<file path="config.mk">
export PLATFORM = asap7
export DESIGN_NAME = ann_gpio_responder
export DESIGN_NICKNAME = d
export VERILOG_FILES = /design/src/rtl/ann_gpio_responder.sv
export SDC_FILE = /design/constraint.sdc
export NUM_CORES = 1
export LEC_CHECK = 0
export BUFFER_PORTS_ARGS = -buffer_cell BUFx2_ASAP7_75t_R
export CORE_AREA = 0.8 0.8 20.9 21.1
export CORNER = TC
export CTS_BUF_LIST = BUFx4_ASAP7_75t_R BUFx8_ASAP7_75t_R BUFx16f_ASAP7_75t_R
export DETAILED_ROUTE_END_ITERATION = 8
export DIE_AREA = 0 0 21.7 21.9
export PLACE_DENSITY = 0.55
export SLEW_MARGIN = 15
export SYNTH_ARGS = -nofsm -noshare
export SYNTH_HDL_FRONTEND = slang
export SYNTH_SLANG_ARGS = --single-unit
</file>
<file path="constraint.sdc">
# times in ps, capacitances in fF
create_clock -name io_clk -period 310 [get_ports io_clk]
set_input_delay 31 -clock io_clk [delete_from_list [all_inputs] [get_ports io_clk]]
set_output_delay 31 -clock io_clk [all_outputs]
set_load 1 [all_outputs]
</file>
<file path="src/rtl/ann_gpio_responder.sv">
// Chip-side end of the 11-bit GPIO host protocol: two show-ahead FIFOs between
// host and ANN core, plus the IDLE/LOAD/RUN/SEND mode sequencer.

module ann_gpio_fifo #(
   parameter int unsigned WIDTH = 11,
   parameter int unsigned DEPTH = 8
) (
   input  logic             clk,
   input  logic             rst,
   input  logic             push,
   input  logic [WIDTH-1:0] wdata,
   input  logic             pop,
   output logic [WIDTH-1:0] rdata,
   output logic             not_full,
   output logic             not_empty
);

   localparam int unsigned AW = $clog2(DEPTH);
   localparam logic [AW:0] FULL_CNT = (AW + 1)'(DEPTH);

   logic [WIDTH-1:0] mem [DEPTH];
   logic [AW-1:0]    wr_ptr;
   logic [AW-1:0]    rd_ptr;
   logic [AW:0]      count;
   logic             ovf;
   logic             pop_ok;
   logic             push_ok;
   logic             drop;

   // A pop on an empty FIFO is ignored; a push on a full FIFO only lands if a pop frees the slot.
   assign pop_ok  = pop && (count != '0);
   assign push_ok = push && ((count != FULL_CNT) || pop_ok);
   assign drop    = push && !push_ok;

   always_ff @(posedge clk or posedge rst) begin
      if (rst) begin
         wr_ptr <= '0;
         rd_ptr <= '0;
         count  <= '0;
         ovf    <= 1'b0;
      end else begin
         if (push_ok) wr_ptr <= wr_ptr + 1'b1;
         if (pop_ok)  rd_ptr <= rd_ptr + 1'b1;
         case ({push_ok, pop_ok})
            2'b10:   count <= count + 1'b1;
            2'b01:   count <= count - 1'b1;
            default: count <= count;
         endcase
         ovf <= ovf | drop;
      end
   end

   always_ff @(posedge clk) begin
      if (push_ok) mem[wr_ptr] <= wdata;
   end

   assign not_full  = (count != FULL_CNT);
   assign not_empty = (count != '0);
   assign rdata     = not_empty ? mem[rd_ptr] : '0;

endmodule

module ann_gpio_responder #(
   parameter int unsigned DATA_WIDTH = 11,
   parameter int unsigned IN_DEPTH   = 8,
   parameter int unsigned OUT_DEPTH  = 8
) (
   input  logic                  io_clk,
   input  logic                  io_rst,
   input  logic                  in_fifo_wenq,
   input  logic [DATA_WIDTH-1:0] in_fifo_wdata,
   output logic                  in_fifo_wfull_n,
   input  logic                  out_fifo_deq,
   output logic [DATA_WIDTH-1:0] out_fifo_rdata,
   output logic                  out_fifo_rempty_n,
   input  logic                  fsm_start,
   input  logic                  load_kdtree,
   input  logic                  send_best_arr,
   output logic                  fsm_done,
   output logic [1:0]            core_mode,
   output logic                  core_start,
   input  logic                  core_done,
   output logic                  core_in_valid,
   output logic [DATA_WIDTH-1:0] core_in_data,
   input  logic                  core_in_ready,
   input  logic                  core_out_valid,
   input  logic [DATA_WIDTH-1:0] core_out_data,
   output logic                  core_out_ready
);

   typedef enum logic [1:0] {
      ST_IDLE = 2'd0,
      ST_LOAD = 2'd1,
      ST_RUN  = 2'd2,
      ST_SEND = 2'd3
   } state_t;

   state_t state;
   state_t state_next;
   logic   start_q;
   logic   start_edge;
   logic   start_accept;
   logic   done_set;

   ann_gpio_fifo #(
      .WIDTH (DATA_WIDTH),
      .DEPTH (IN_DEPTH)
   ) u_in_fifo (
      .clk       (io_clk),
      .rst       (io_rst),
      .push      (in_fifo_wenq),
      .wdata     (in_fifo_wdata),
      .pop       (core_in_ready),
      .rdata     (core_in_data),
      .not_full  (in_fifo_wfull_n),
      .not_empty (core_in_valid)
   );

   ann_gpio_fifo #(
      .WIDTH (DATA_WIDTH),
      .DEPTH (OUT_DEPTH)
   ) u_out_fifo (
      .clk       (io_clk),
      .rst       (io_rst),
      .push      (core_out_valid && core_out_ready),
      .wdata     (core_out_data),
      .pop       (out_fifo_deq),
      .rdata     (out_fifo_rdata),
      .not_full  (core_out_ready),
      .not_empty (out_fifo_rempty_n)
   );

   assign start_edge = fsm_start && !start_q;
   assign core_mode  = state;

   always_ff @(posedge io_clk or posedge io_rst) begin
      if (io_rst) begin
         state      <= ST_IDLE;
         start_q    <= 1'b0;
         core_start <= 1'b0;
         fsm_done   <= 1'b0;
      end else begin
         state      <= state_next;
         start_q    <= fsm_start;
         core_start <= start_accept;
         if (start_accept)  fsm_done <= 1'b0;
         else if (done_set) fsm_done <= 1'b1;
      end
   end

   // In IDLE the host requests are prioritised load > start > send.
   always_comb begin
      state_next   = state;
      start_accept = 1'b0;
      done_set     = 1'b0;
      case (state)
         ST_IDLE: begin
            if (load_kdtree) begin
               state_next = ST_LOAD;
            end else if (start_edge) begin
               state_next   = ST_RUN;
               start_accept = 1'b1;
            end else if (send_best_arr) begin
               state_next = ST_SEND;
            end
         end
         ST_LOAD: begin
            if (!load_kdtree && !core_in_valid) state_next = ST_IDLE;
         end
         ST_RUN: begin
            if (core_done) begin
               state_next = ST_IDLE;
               done_set   = 1'b1;
            end
         end
         ST_SEND: begin
            if (!send_best_arr) state_next = ST_IDLE;
         end
         default: state_next = ST_IDLE;
      endcase
   end

endmodule

</file>
==> results.toml <==
[logic_synthesis]
synthesis.area_um2 = 139
yosysSeqAreaShare_pct = 43.8
synth_ff_type = "DFFHQNx1"
async_flop_share_pct = 12.4
yosysWarnings = 1
syn_inst = 1071
ys_types = 35
postSynthAreaPerCell_um2 = 0.129
synth-seq-cells = 201

[final_layout]
final_core_util_pct = 42.0
n_antenna_cell = 0
fin_area_um2 = 171
layout-drive-gt1-share_pct = 41.3
final_nets = 1337
fill_cells = 1984
stdcell_count = 1473
area_growth_pct = 23.3

[drt]
firstDrtPassIters = 4
vias = 10106
via_per_inst = 6.86
totalWireLength_um = 3280
drt_iter0_markers = 247
highest_layer = "M5"
wl_m3_um = 1640
avgRoutedWirePerCell_um = 2.23
wl_m2_um = 1350
drtAntennaViolNets = 0
dr_wl_m4_um = 223
drc = 0

[setup_path]
critPathLaunchType = "register"
r2r_slack_ps = 4
r2r_cells = 9
endpoint_kind = "output pin"
critical_path_arrival_ps = 351
critPathRequiredTime_ps = 279
critPathKind = "register to output pin"
critical_path.cell_chain = "BUFx3 > BUFx16f > NAND2x2 > OA211x2 > OR4x1 > AND2x2 > BUFx3"
crit_fanout = 6
cpPeakStageDelay_ps = 67
slowest_stage = "DFFASRHQNx1"
path_common_cell = "BUFx3"

[sta]
worst_slack_ps = -71.6
relSlewSlack_pct = 28.9
fmaxAchievable_ghz = 2.62
fin_crit_sh_pct = 123
finalMaxSlewViolations = 0
skew_ps = 6.88
finalCriticalPeriod_ps = 382
hold_violations = 0
setup_viol = 22
worst_pin_slew_ps = 227
rsz0062_at_grt = "yes"

[power]
p_leak_nw = 147
vdd_drop_max_mv = 6.04
pwr_density_cell_nw_per_um2 = 28500
intPower_w = 0.00330
power_frac_seq_pct = 35.6
pwr-share-comb_pct = 50.1
p_sw_share_pct = 32.4
switchingPower_w = 0.00158
clock_power_share_pct = 14.3
power_w = 0.00488

[die]
dieWidth_um = 21.7
start_util_pct = 34.1
dieArea_um2 = 475
num_rows = 75
die_h_um = 21.9
io_pins = 62
core_area_um2 = 407

[clock_network]
cts.sinks = 201
cts_tree = "built"
cts_buffers = 27
clkLatencyLatePin_ps = 99
cts_root_buf = "BUFx4"
clockBufferDepth = 3
clk_pin_slew_ps = 15
h-tree-depth = 1

[run_status]
violations = "negative setup slack"
status = "finished, violations left"

[place]
dpl.cell_count = 1274
hpwl_um = 1700
io_buffers = 61
gp_congestion = 0.533
placed_area_um2 = 147

[worst_hold_path]
hold_path_class = "primary input to asynchronous set/reset pin"

[global_routing]
grt_usage_pct = 8.05
grt_pass1_wl_um = 4910
grt-ovfl-total = 0
first_global_vias = 9145
grt_max_degree = 46

[job]
cap_violations = 0
## cell usage in the layout (no fill, tap or decap), drive strengths merged
cell | synthesis | routed
AO22 | 1 | 1
NOR2 | 108 | 109
AND2 | 33 | 34
XNOR2 | 9 | 9
AND5 | 7 | 7
OR4 | 27 | 27
OA211 | 89 | 89
OR5 | 1 | 1
INV | 116 | 121
NAND3 | 2 | 2
FA | 2 | 2
BUF | 71 | 292
NAND2 | 151 | 151
AO32 | 1 | 1
DFFASRHQN | 25 | 25
DFFHQN | 176 | 176
OA21 | 62 | 62
OAI21 | 6 | 6
OR2 | 4 | 4
AO21 | 132 | 132
AND3 | 31 | 31
XOR2 | 2 | 2
OR3 | 7 | 7
AO221 | 1 | 1
TIEHI | 1 | 25
AND4 | 6 | 6
## metal layers
layer,vias to the layer above,GRT usage (%)
M7,-,0
M6,0,0
M5,0,1.53
M4,80,1.55
M3,432,16.9
M2,5599,19.0
M1,3995,-
## final cells by class
cell class	count	area [µm²]	share of cell area [%]
multi-input cells	684	67.6	39.5
clock buffers	44	6.68	3.91
flip-flops and latches	201	60.8	35.6
well taps	150	4.37	2.56
inverters	116	5.15	3.01
repair buffers	248	25.0	14.6
clock inverters	5	0.306	0.179
tie cells	25	1.09	0.640
## metrics by stage
step	hold slack [ps]	setup WS, ps	setup TNS [ps]
floorplan	20.6	-10.1	-10.1
global placement	40.4	16.3	0
detailed placement	40.6	11.9	0
CTS	0.0698	-76.8	-1614
global route	0.197	-89.2	-1870
finish	4.24	-71.6	-1523
## kinds of logic after synthesis
kind of cell,count (synthesis),synth area share (%)
xor+xnor,11,1.27
other cells,1,0.0315
simple gates,377,24.9
fa+ha+maj,2,0.294
compound gates,292,21.5
buf+inv,187,8.18
flops,201,43.8
## synth_stat cells, types with 11 or more instances
| cell type | count | area share [%] |
|---|---|---|
| AND2x2 | 33 | 2.1 |
| AND3x1 | 31 | 2.0 |
| AO21x1 | 105 | 6.6 |
| AO21x2 | 27 | 2.0 |
| BUFx2 | 46 | 2.4 |
| BUFx3 | 11 | 0.69 |
| BUFx6f | 11 | 1.2 |
| DFFASRHQNx1 | 25 | 6.8 |
| DFFHQNx1 | 176 | 37 |
| INVx1 | 116 | 3.7 |
| NAND2x1 | 151 | 9.5 |
| NOR2x1 | 108 | 6.8 |
| OA211x2 | 89 | 7.5 |
| OA21x2 | 62 | 4.6 |
| OR4x1 | 26 | 1.9 |
## critical path, delay by kind of cell, from the launching register on
family,cells,cell delay [ps]
flops,1,67
compound gates,1,36
buf+inv,3,76
simple gates,3,70
## registers in the layout, indices dropped and copies added, names as in the netlist
| register | flops |
|---|---|
| u_in_fifo.mem | 88 |
| u_out_fifo.mem | 88 |
| u_in_fifo.count | 4 |
| u_out_fifo.count | 4 |
| u_in_fifo.rd_ptr | 3 |
| u_in_fifo.wr_ptr | 3 |
| u_out_fifo.rd_ptr | 3 |
| u_out_fifo.wr_ptr | 3 |
| core_mode | 2 |
| core_start | 1 |
| fsm_done | 1 |
| start_q | 1 |
## power by group through the flow
stage,Combinational (W),Sequential [W],Clock (W)
2_1_floorplan,0.00166,0.00175,0
4_1_cts,0.00238,0.00174,0.000707
3_3_place_gp,0.00198,0.00176,0
5_1_grt,0.00256,0.00176,0.000734
3_5_place_dp,0.00199,0.00176,0
6_report,0.00244,0.00174,0.000696
## worst paths after layout
path                                             startpoint                               to
hold reg to reg              u_out_fifo.mem[6][1]$_DFFE_PP_   u_out_fifo.mem[6][1]$_DFFE_PP_
hold / removal                                       io_rst  u_out_fifo.count[3]$_DFFE_PP0P_
max in group asynchronous                            io_rst  u_in_fifo.wr_ptr[1]$_DFFE_PP0P_
setup / recovery           u_out_fifo.rd_ptr[1]$_DFFE_PP0P_                out_fifo_rdata[3]
min in group io_clk                        in_fifo_wdata[3]    u_in_fifo.mem[5][3]$_DFFE_PP_
setup reg to reg             u_in_fifo.count[3]$_DFFE_PP0P_   u_in_fifo.count[2]$_DFFE_PP0P_
## timing repair
action / 4_1_cts / 5_1_grt
cloned: 18 / 5
pin swaps: 15 / 19
hold endpoints to repair: 214 / 6
hold buffers: 102 / 3
endpoints found under the setup margin: 24 / 27
gates resized for setup: 43 / 25
setup buffers: 16 / 6
Power figures use the tool's default switching activity.
